### src/rtl/mux_scan_bank.sv
// mux_scan_bank: registered bank of shared-select N-to-1 selectors with an optional dwell-timed scan sequencer.
module mux_scan_bank #(
  parameter int CHANNELS  = 2,
  parameter int SEL_WIDTH = 2,
  parameter int DWELL     = 1
) (
  input  logic                          clock,
  input  logic                          reset_n,
  input  logic [CHANNELS*(1<<SEL_WIDTH)-1:0] data_in,
  input  logic [CHANNELS-1:0]           enable_n,
  input  logic                          mode,
  input  logic [SEL_WIDTH-1:0]          select_in,
  input  logic                          scan_start,
  input  logic                          continuous,
  output logic [CHANNELS-1:0]           y,
  output logic [SEL_WIDTH-1:0]          y_select,
  output logic [SEL_WIDTH-1:0]          select_out,
  output logic                          sample_strobe,
  output logic                          scan_done,
  output logic                          scanning
);
  localparam int INPUTS = 1 << SEL_WIDTH;
  localparam int DW = DWELL > 1 ? $clog2(DWELL) : 1;
  localparam logic [DW-1:0] LAST = DW'(DWELL - 1);
  typedef enum logic {IDLE, SCAN} state_t;
  state_t state, state_nx;
  logic [SEL_WIDTH-1:0] sel_q, sel_nx;
  logic [DW-1:0] dwell_cnt, dwell_nx;
  logic strobe_nx, done_nx;
  logic [CHANNELS-1:0] y_nx;
  for (genvar i = 0; i < CHANNELS; i++) begin : g_ch
    logic [INPUTS-1:0] row;
    assign row = data_in[i*INPUTS +: INPUTS];
    assign y_nx[i] = ~enable_n[i] & row[sel_q];
  end
  always_comb begin
    state_nx  = state;
    sel_nx    = sel_q;
    dwell_nx  = dwell_cnt;
    strobe_nx = 1'b0;
    done_nx   = 1'b0;
    if (state == IDLE) begin
      if (!mode) sel_nx = select_in;
      else if (scan_start) begin
        state_nx = SCAN;
        sel_nx   = '0;
        dwell_nx = '0;
      end
    end else if (!mode) begin
      state_nx = IDLE;
      sel_nx   = select_in;
      dwell_nx = '0;
    end else if (dwell_cnt != LAST) begin
      dwell_nx = dwell_cnt + DW'(1);
    end else begin
      dwell_nx  = '0;
      strobe_nx = 1'b1;
      sel_nx    = sel_q + SEL_WIDTH'(1);
      if (sel_q == '1) begin
        done_nx  = 1'b1;
        state_nx = continuous ? SCAN : IDLE;
      end
    end
  end
  always_ff @(posedge clock or negedge reset_n) begin
    if (!reset_n) begin
      state         <= IDLE;
      sel_q         <= '0;
      dwell_cnt     <= '0;
      y             <= '0;
      y_select      <= '0;
      sample_strobe <= 1'b0;
      scan_done     <= 1'b0;
    end else begin
      state         <= state_nx;
      sel_q         <= sel_nx;
      dwell_cnt     <= dwell_nx;
      y             <= y_nx;
      y_select      <= sel_q;
      sample_strobe <= strobe_nx;
      scan_done     <= done_nx;
    end
  end
  assign select_out = sel_q;
  assign scanning   = state == SCAN;
endmodule

### config.mk
export PLATFORM = asap7
export DESIGN_NAME = mux_scan_bank
export DESIGN_NICKNAME = d
export VERILOG_FILES = /design/src/rtl/mux_scan_bank.sv
export SDC_FILE = /design/constraint.sdc
export NUM_CORES = 1
export LEC_CHECK = 0
export BUFFER_PORTS_ARGS = -buffer_cell BUFx2_ASAP7_75t_R
export CORE_AREA = 1.5 1.5 5.6 5.8
export CORNER = WC
export CTS_BUF_LIST = BUFx4_ASAP7_75t_R
export CTS_CLUSTER_SIZE = 30
export DETAILED_ROUTE_END_ITERATION = 6
export DIE_AREA = 0 0 7.1 7.3
export GPL_TIMING_DRIVEN = 0
export HOLD_SLACK_MARGIN = 8.0
export PLACE_DENSITY_LB_ADDON = 0.12
export SLEW_MARGIN = 20
export SYNTH_ARGS = -nofsm -noshare
export SYNTH_HDL_FRONTEND = slang
export SYNTH_SLANG_ARGS = --single-unit
### constraint.sdc
# times in ps, capacitances in fF
create_clock -name clock -period 810 [get_ports clock]
set_input_delay 81 -clock clock [delete_from_list [all_inputs] [get_ports clock]]
set_output_delay 81 -clock clock [all_outputs]
set_load 5 [all_outputs]
==> summary.txt, run 1 <==
Detailed routing
  – M4 WL post-DR: approximately 19 um
  – # DRC: 0
  – DR iter-0 viols: 13
  – Total wire length: 147 um
  – M2 wire length: 47 um
  – M3 routed WL: 63 um
  – DR vias: around 560
  – DR WL/cell: 1.267 um
  – Via/cell ratio: 4.793
  – Remaining antenna violation count: 0
  – Drt pass-1 iters: 2

Critical path
  – Crit Path Class: register to primary output
  – Crit path cell chain: BUFx6f, INVx2, BUFx2
  – Critical Path End Type: primary output
  – Critical path depth in cells: 3
  – Critical-path top delay cell: DFFASRHQNx1
  – Reg2reg end: scanning
  – Buf+Inv Stages, Crit Path: 3
  – Reg-to-Reg Start: select_out[1]
  – WP data arrival: 274 ps
  – Reg2reg path depth: 4
  – Slowest stage delay, CP: between 90 and 100 ps
  – CP top delay family: buffers and inverters
  – Worst Setup Start Kind: register
  – R2R Setup Slk: 530 ps
  – Worst Path Required: 729 ps
  – CP max FO: 10

Synthesis
  – Cells after Synth: 49
  – Cell taking the most area after synthesis: DFFASRHQNx1
  – Syn Area/Cell: around 0.14 um^2
  – Sequential fraction of the synthesis area: 48.65%
  – Async SR Flop Fraction: between 90% and 100%
  – Post-synthesis instance area: between 7 and 8 um^2
  – Area contributors post-synth: DFFASRHQNx1 49%, OA211x2 8.3%, INVx1 7.5%
  – Seq cells post-synth: 9
  – Yosys top cell area share: 48.65%
  – Synth cell types: 15
  – Ys Warns: 1
  – Most used DFF post-synth: DFFASRHQNx1

CTS
  – Root Buffer: BUFx4
  – CTS sink count: 9
  – TritonCTS clock tree: built
  – Cts hold-fix bufs: 0
  – Inserted Clock Buffers: 3
  – Clock Latency Late Sink: ~66 ps
  – Clk buf depth: 2
  – Clock Pin Slew Worst Setup and Hold Paths: 21 ps
  – Post_cts resized: 0
  – H-tree Lvls: 1
  – Post-CTS setup buffer count: 0

Die
  – Die height: between 7 and 8 um
  – CORE AREA: 16.40 um^2
  – Die X: roughly 7 um
  – Die area: 51.83 um^2
  – Initial Util: 42.76%
  – Num ports: 26
  – Num rows: 15

STA
  – Final slew viol count: 0
  – Period minus WS final: 354.7 ps
  – Final TNS setup: 0 ps
  – Worst Skew: 2.277 ps
  – Unrepaired setup endpoints after global routing: false
  – Hold Slack: 13.25 ps
  – Part of the cycle the worst path needs: a little over two fifths
  – Final hold violation count: 0
  – Max Fclk: 2.820 GHz
  – Endpoints failing setup: 0
  – Worst slew pin tran: between 70 and 80 ps
  – Slew HR: 76.88%

Layout
  – Synthesis-to-finish area growth: 49.27%
  – Multi-input gate area: between 2 and 2.5 um^2
  – Fillers: 111
  – Antenna cell count: 0
  – Final #Nets: 104
  – Share of cells above drive strength 1: 51.16%
  – Register Area: ~3.4 um^2

Power and ir drop
  – Flop pwr share: 32.0%
  – Switching fraction of total power: approximately 32%
  – Sw power: a little under 0.01 mW
  – Comb pwr share: around 34%
  – Pwr dens: about 2900 mW/mm^2
  – Overall Power: ~0.030 mW
  – Clock power frac: 34.5%
  – Leak: roughly 94 nW
  – Peak VDD IR: 1.009 mV
  – Internal: 0.02037 mW

Placement
  – Post-DP HPWL: 122.5 um
  – Port Buffers: 25
  – Gpl congestion: 0.5038

Global routing
  – GRT Util Overall: roughly 3.8%
  – Pin count of the biggest net entering global routing: 11
  – First-pass GRT wire length: 247 um
  – Aggregate global routing overflow: 0
  – Number of global-route vias before repair: approximately 600

Outcome
  – Status: completed

Job
  – Max cap viols: 0

Worst hold path
  – Worst min path class: primary input to asynchronous set/reset pin
[flip-flops by register name (all words and copies together), names as in the netlist]
name	count
select_out	2
y	2
sample_strobe	1
y_select	2
scanning	1
scan_done	1
[routing by layer]
layer	up-vias	track usage [%]	part of all wire, %
M1	219	-	-
M2	287	5.974	32
M3	38	7.125	43
M4	12	2.758	13
M5	0	3.138	12
M6	0	0	0
M7	-	0	0
[cell usage in the layout (no fill, tap or decap)]
cell type,n
AOI21x1,2
BUFx2,25
AND3x1,1
DFFASRHQNx1,9
AND2x2,3
OA211x2,5
OR4x1,2
NAND2x1,3
AOI211x1,2
BUFx4,4
TIEHIx1,9
INVx2,3
OA22x2,1
AOI221x1,1
BUFx6f,3
AO21x1,1
INVx1,12
[cells in the mapped netlist (2+ instances only)]
library cell  count
OA211x2           5
AOI211x1          2
BUFx6f            3
OR4x1             2
AOI21x1           2
AND2x2            3
NAND2x1           3
INVx1            12
DFFASRHQNx1       9
INVx2             3
[power by group through the flow]
stage / clock (mW) / sequential, mW / combinational (mW)
global placement: 0 / 0.00980 / 0.0101
finish: 0.0104 / 0.00965 / 0.0101
global route: 0.0108 / 0.00972 / 0.0106
detailed placement: 0 / 0.00983 / 0.0102
floorplan: 0 / 0.00977 / 0.00710
CTS: 0.0104 / 0.00968 / 0.0102
[kinds of logic after synthesis]
| group | after synthesis | synth area share [%] |
|---|---|---|
| simple gates | 9 | 11.64 |
| buf+inv | 18 | 16.22 |
| compound gates | 12 | 22.87 |
| flops | 9 | 48.65 |
| other cells | 1 | 0.6237 |
[metrics by stage]
stage          setup WS (ps)  cell area, um^2  util (%)  std cells
4_1_cts                453.0            10.47     63.82        116
6_report               455.4            10.47     63.82        116
3_3_place_gp           531.5            10.06     61.33        112
2_1_floorplan          536.8            7.363         -         57
5_1_grt                447.1            10.47     63.82        116
3_5_place_dp           528.9            10.06     61.33        112
[worst max-delay path by stage]
stage	end	slack (ps)	start
after floorplan	scanning	537	select_out[1]
after global placement	select_out[1]	532	select_out[1]
after detailed placement	select_out[1]	529	select_out[1]
after CTS	select_out[1]	453	select_out[1]
after global routing	select_out[1]	447	select_out[1]
final	select_out[1]	455	select_out[1]
[cell type report]
cell class | count | area share, %
Buffer | 3 | 4.178
Inverter | 15 | 6.685
Multi-Input combinational cell | 21 | 23.12
Tie cell | 9 | 3.760
Tap cell | 30 | 8.357
Sequential cell | 9 | 32.59
Clock buffer | 4 | 3.900
Timing Repair Buffer | 25 | 17.41
(Power assumes the default switching activity.)
==> run 2: changes to the inputs <==
- ABC_AREA: unset -> 1
- CORE_AREA: 1.5 1.5 5.6 5.8 -> unset
- CORE_MARGIN: unset -> 1.5
- CORE_UTILIZATION: unset -> 44
- DIE_AREA: 0 0 7.1 7.3 -> unset
- clock period: 810 -> 293 ps (I/O delays scaled with it)
==> summary.txt, run 2 <==
Layout
  – Register Area: 3.412 um^2
  – Synthesis-to-finish area growth: 56.63%
  – Final #Nets: around 120
  – Share of cells above drive strength 1: 60.61%
  – Multi-input gate area: 3.324 um^2
  – Most common cell after layout, fill and taps aside: BUFx2
  – Share of the core filled with cells: roughly 70%
  – Most frequent cells in the layout: 35 x BUFx2, 9 x DFFASRHQNx1, 9 x TIEHIx1, 6 x INVx1, 5 x AND2x2
  – Fillers: 112
  – Antenna cell count: 0

Worst hold path
  – Cell depth of the worst hold path: 3
  – Worst min path class: primary input to register

Power and ir drop
  – Flop pwr share: 29.6%
  – Internal: 0.05652 mW
  – Comb pwr share: a little over a third
  – Clock power frac: 33.8%
  – Leak: 124.4 nW
  – Overall Power: around 0.084 mW
  – Sw power: 0.02706 mW
  – Switching fraction of total power: between 30% and 40%
  – Peak VDD IR: around 2.2 mV
  – Pwr dens: 6942 mW/mm^2

STA
  – Unrepaired setup endpoints after global routing: false
  – Final setup margin: 7.050 ps
  – Endpoints failing setup: 0
  – Part of the cycle the worst path needs: 97.59%
  – Final hold violation count: 0
  – Max Fclk: 3.497 GHz
  – Period minus WS final: 286.0 ps
  – Worst slew pin tran: 63.18 ps
  – Worst Skew: 2.112 ps
  – Final slew viol count: 0
  – Final TNS setup: 0 ps
  – Slew HR: 80.26%

Critical path
  – Worst Setup Start Kind: register
  – Slowest stage delay, CP: 92 ps
  – CP max FO: 9
  – Buf+Inv Stages, Crit Path: 3
  – Crit path cell chain: BUFx12, INVx11, BUFx4f
  – Critical Path End Type: primary output
  – Crit Path Class: register to primary output
  – WP data arrival: 257 ps
  – Reg2reg path depth: 5
  – Critical-path top delay cell: DFFASRHQNx1
  – Critical path depth in cells: 3
  – Worst Path Required: 264 ps
  – CP top delay family: buffers and inverters

Synthesis
  – Async SR Flop Fraction: 100.0%
  – Cells after Synth: 50
  – Ys Warns: 1
  – Count leader, synth: DFFASRHQNx1
  – Syn Area/Cell: between 0.15 and 0.2 um^2
  – Seq cells post-synth: 9
  – Cell taking the most area after synthesis: DFFASRHQNx1
  – Most frequent cells after synthesis: 9 x DFFASRHQNx1, 6 x INVx1, 5 x AND2x2
  – Sequential fraction of the synthesis area: 44.32%
  – Most used DFF post-synth: DFFASRHQNx1
  – Yosys top cell area share: 44.32%
  – Post-synthesis instance area: ~7.7 um^2
  – Synth cell types: 20
  – Area contributors post-synth: DFFASRHQNx1 44%, AND2x4 7.6%, OAI21x1 6.1%

Detailed routing
  – DR vias: ~580
  – DR iter-0 viols: 37
  – Remaining antenna violation count: 0
  – Total wire length: roughly 150 um
  – DR WL/cell: 1.163 um
  – Drt pass-1 iters: 2
  – Via/cell ratio: 4.481
  – # DRC: 0

Die
  – Initial Util: about 46%
  – Die X: between 7 and 8 um
  – Num ports: 26
  – Die height: 7.182 um
  – Die area: 51.58 um^2
  – CORE AREA: 16.84 um^2
  – Num rows: 15

Global routing
  – Number of global-route vias before repair: approximately 620
  – Pin count of the biggest net entering global routing: 10
  – Aggregate global routing overflow: 0
  – GRT Util Overall: about 4%
  – First-pass GRT wire length: between 200 and 300 um

Placement
  – Port Buffers: 25
  – Post-DP HPWL: between 100 and 150 um
  – Gpl congestion: 0.4820
  – Worst slack, placed: between 15 and 20 ps

CTS
  – Clock Latency Late Sink: 66 ps
  – CTS sink count: 9
  – TritonCTS clock tree: built
  – Clock Pin Slew Worst Setup and Hold Paths: 21 ps
  – H-tree Lvls: 1
  – Clk buf depth: 2
  – Root Buffer: BUFx4
  – Inserted Clock Buffers: 3

Job
  – Max cap viols: 0

Outcome
  – Status: completed
==> run 2: cell type report <==
class | count | area share, %
tie | 9 | 3.265
multi-input combinational | 29 | 27.57
timing repair buffer | 37 | 22.85
tap | 30 | 7.255
sequential | 9 | 28.29
buffer | 1 | 1.935
inverter | 10 | 5.441
clock buffer | 4 | 3.386
==> run 2: path summary, 6_finish.rpt <==
check,startpoint,endpoint,slack (ps)
min in group asynchronous,reset_n,y_select[1],29
min reg2reg,select_out[1],y_select[1],100
min,mode,sample_strobe,9
max reg2reg,select_out[0],select_out[1],9
max in group asynchronous,reset_n,y_select[0],245
max,select_out[0],select_out[0],7
==> run 2: power groups by stage <==
stage / registers (mW) / logic (mW) / clock network [mW]
after floorplan: 0.0258 / 0.0197 / 0
after detailed placement: 0.0260 / 0.0273 / 0
after global placement: 0.0259 / 0.0271 / 0
after global routing: 0.0250 / 0.0321 / 0.0297
final: 0.0248 / 0.0306 / 0.0283
after CTS: 0.0250 / 0.0302 / 0.0284
==> run 2: kinds of logic (layout without fill, tap and decap cells) <==
logic type / count (synthesis) / after routing / synth area share, %
AND/OR/NAND/NOR: 19 / 19 / 28.03
buffers and inverters: 11 / 52 / 11.93
AO/OA/AOI/OAI: 10 / 10 / 15.15
flip-flops: 9 / 9 / 44.32
other: 1 / 9 / 0.5682
==> run 2: metal layers <==
metal / track usage [%] / vias up / routed length [um]
M3: 6.716 / 32 / 66
M5: 3.664 / 0 / 18
M2: 7.922 / 291 / 53
M1: - / 240 / -
M4: 1.637 / 15 / 11
M7: 0 / - / 0
M6: 0 / 0 / 0
==> run 2: repair_timing <==
| item | 4_1_cts | 5_1_grt |
|---|---|---|
| setup endpoints to repair | 2 | 3 |
| endpoints found under the hold margin | 12 | 0 |
| hold buffers | 9 | 0 |
| setup buffers | 2 | 1 |
| resized for setup | 2 | 2 |
==> run 2: worst register-to-register path, stage by stage (launching register included) <==
cell,delay (ps)
DFFASRHQNx1,92
BUFx12,49
BUFx2,43
NAND2x1,29
NAND3x1,24
NAND2x2,20
==> run 2: through the flow <==
step                      area, um^2  hold slack [ps]  cells
after floorplan                8.048            1.052     58
after global placement         10.75            33.65    113
after detailed placement       10.75            34.24    113
after CTS                      11.94            8.687    128
after global routing           12.06            10.79    129
final                          12.06            8.875    129
==> run 3: changes to the inputs <==
- CORE_AREA: unset -> 1.5 1.5 5.6 5.8
- CORE_MARGIN: 1.5 -> unset
- CORE_UTILIZATION: 44 -> unset
- DIE_AREA: unset -> 0 0 7.1 7.3
- clock period: 293 -> 320 ps (I/O delays scaled with it)
==> summary.txt, run 3 (synthesis gave the netlist of run 2 again) <==
Placement
  – Gpl congestion: 0.4977
  – Worst slack, placed: 43.90 ps
  – Placed insts: between 100 and 150
  – DP Area: 10.75 um^2
  – Port Buffers: 25
  – Post-DP HPWL: 121.1 um

Layout
  – Finished Layout Cells: 125
  – Fillers: 95
  – Synthesis-to-finish area growth: 52.47%
  – Fin area: 11.74 um^2
  – Most common cell after layout, fill and taps aside: BUFx2
  – Antenna cell count: 0
  – Share of cells above drive strength 1: 58.95%
  – Final #Nets: between 100 and 150
  – Share of the core filled with cells: 71.56%
  – Most frequent cells in the layout: 33 x BUFx2, 9 x DFFASRHQNx1, 9 x TIEHIx1, 6 x INVx1, 5 x AND2x2

Detailed routing
  – DR iter-0 viols: 5
  – # DRC: 0
  – Via/cell ratio: between 4 and 5
  – Remaining antenna violation count: 0
  – Drt pass-1 iters: 2
  – DR vias: approximately 570
  – DR WL/cell: 1.144 um
  – Total wire length: 143 um

Critical path
  – Critical path depth in cells: 3
  – End point of the critical path: select_out[0]
  – Critical-path top delay cell: DFFASRHQNx1
  – Crit Path Class: register to primary output
  – Buf+Inv Stages, Crit Path: 3
  – Reg2reg path depth: 4
  – Crit path cell chain: BUFx12f, INVx11, BUFx2
  – CP max FO: 9
  – Slowest stage delay, CP: ~100 ps
  – Reg-to-Reg Start: select_out[1]
  – R2R Setup Slk: ~61 ps
  – Worst setup path start: select_out[0]
  – CP top delay family: flip-flops
  – WP data arrival: 273 ps
  – Reg2reg end: select_out[1]
  – Worst Setup Start Kind: register
  – Critical Path End Type: primary output
  – Worst Path Required: 288 ps

Global routing
  – Number of global-route vias before repair: ~600
  – Pin count of the biggest net entering global routing: 10
  – Aggregate global routing overflow: 0
  – GRT Util Overall: ~3.9%
  – First-pass GRT wire length: between 200 and 250 um

STA
  – Max Fclk: between 3 and 4 GHz
  – Worst slew pin tran: around 75 ps
  – Final slew viol count: 0
  – Final TNS setup: 0 ps
  – Final setup margin: 14.73 ps
  – Part of the cycle the worst path needs: 95.40%
  – Period minus WS final: about 310 ps
  – Endpoints failing setup: 0
  – Worst Skew: 1.770 ps
  – Slew HR: approximately three quarters
  – Unrepaired setup endpoints after global routing: false
  – Final hold violation count: 0
  – Hold Slack: 8.464 ps

CTS
  – CTS sink count: 9
  – Root Buffer: BUFx4
  – Clock Pin Slew Worst Setup and Hold Paths: a little over 20 ps
  – Clock Latency Late Sink: 66 ps
  – TritonCTS clock tree: built
  – Inserted Clock Buffers: 3
  – H-tree Lvls: 1
  – Clk buf depth: 2
  – Post_cts resized: 0

Die
  – Initial Util: between 40% and 50%
  – Num ports: 26
  – CORE AREA: 16.40 um^2
  – Die X: between 7 and 8 um
  – Die height: 7.300 um
  – Num rows: 15
  – Die area: around 52 um^2

Power and ir drop
  – Overall Power: 0.07539 mW
  – Pwr dens: around 6400 mW/mm^2
  – Peak VDD IR: 2.015 mV
  – Leak: 119.9 nW

Job
  – Max cap viols: 0

Outcome
  – Status: completed

Worst hold path
  – Worst min path class: primary input to register
## run 3: report_power, final
part / total (mW) / switching (mW) / internal, mW
combinational: 0.0266 / 0.0147 / 0.0118
sequential: 0.0230 / 0.00138 / 0.0216
clock: 0.0258 / 0.00843 / 0.0174
## run 3: area by class of cell
type	instances	area, um^2	area share (%)
multi-input cells	29	3.324	28.32
plain buffers	1	0.2624	2.236
flip-flops and latches	9	3.412	29.07
clock buffers	4	0.4082	3.478
well taps	30	0.8748	7.453
inverters	10	0.6561	5.590
tie cells	9	0.3937	3.354
repair buffers	33	2.406	20.50
## run 3: how the worst min path moves through the flow
stage	endpoint	cells past startpoint	start	slack (ps)
after global placement	sample_strobe	1	reset_n	36
after global routing	y_select[1]	3	reset_n	9
after floorplan	sample_strobe	0	reset_n	4
final	select_out[0]	4	mode	8
after CTS	scan_done	3	reset_n	9
after detailed placement	scan_done	1	reset_n	37
## run 3: worst register-to-register path, stage by stage (launching register included)
cell	delay [ps]
DFFASRHQNx1	110
BUFx2	54
NAND2x1	23
NAND3x1	23
NAND2x2	21
## run 3: metal layers
layer	vias to the layer above	GRT usage (%)	share of wire (%)	wire [um]
M1	232	-	-	-
M2	280	7.158	31	45
M3	41	6.620	43	61
M4	18	1.946	12	17
M5	0	3.902	13	18
M6	0	0	0	0
M7	-	0	0	0
## run 3: timing repair
action | 4_1_cts | 5_1_grt
endpoints found under the setup margin | 1 | 0
hold buffers | 7 | 0
setup buffers | 1 | 0
endpoints found under the hold margin | 12 | 0
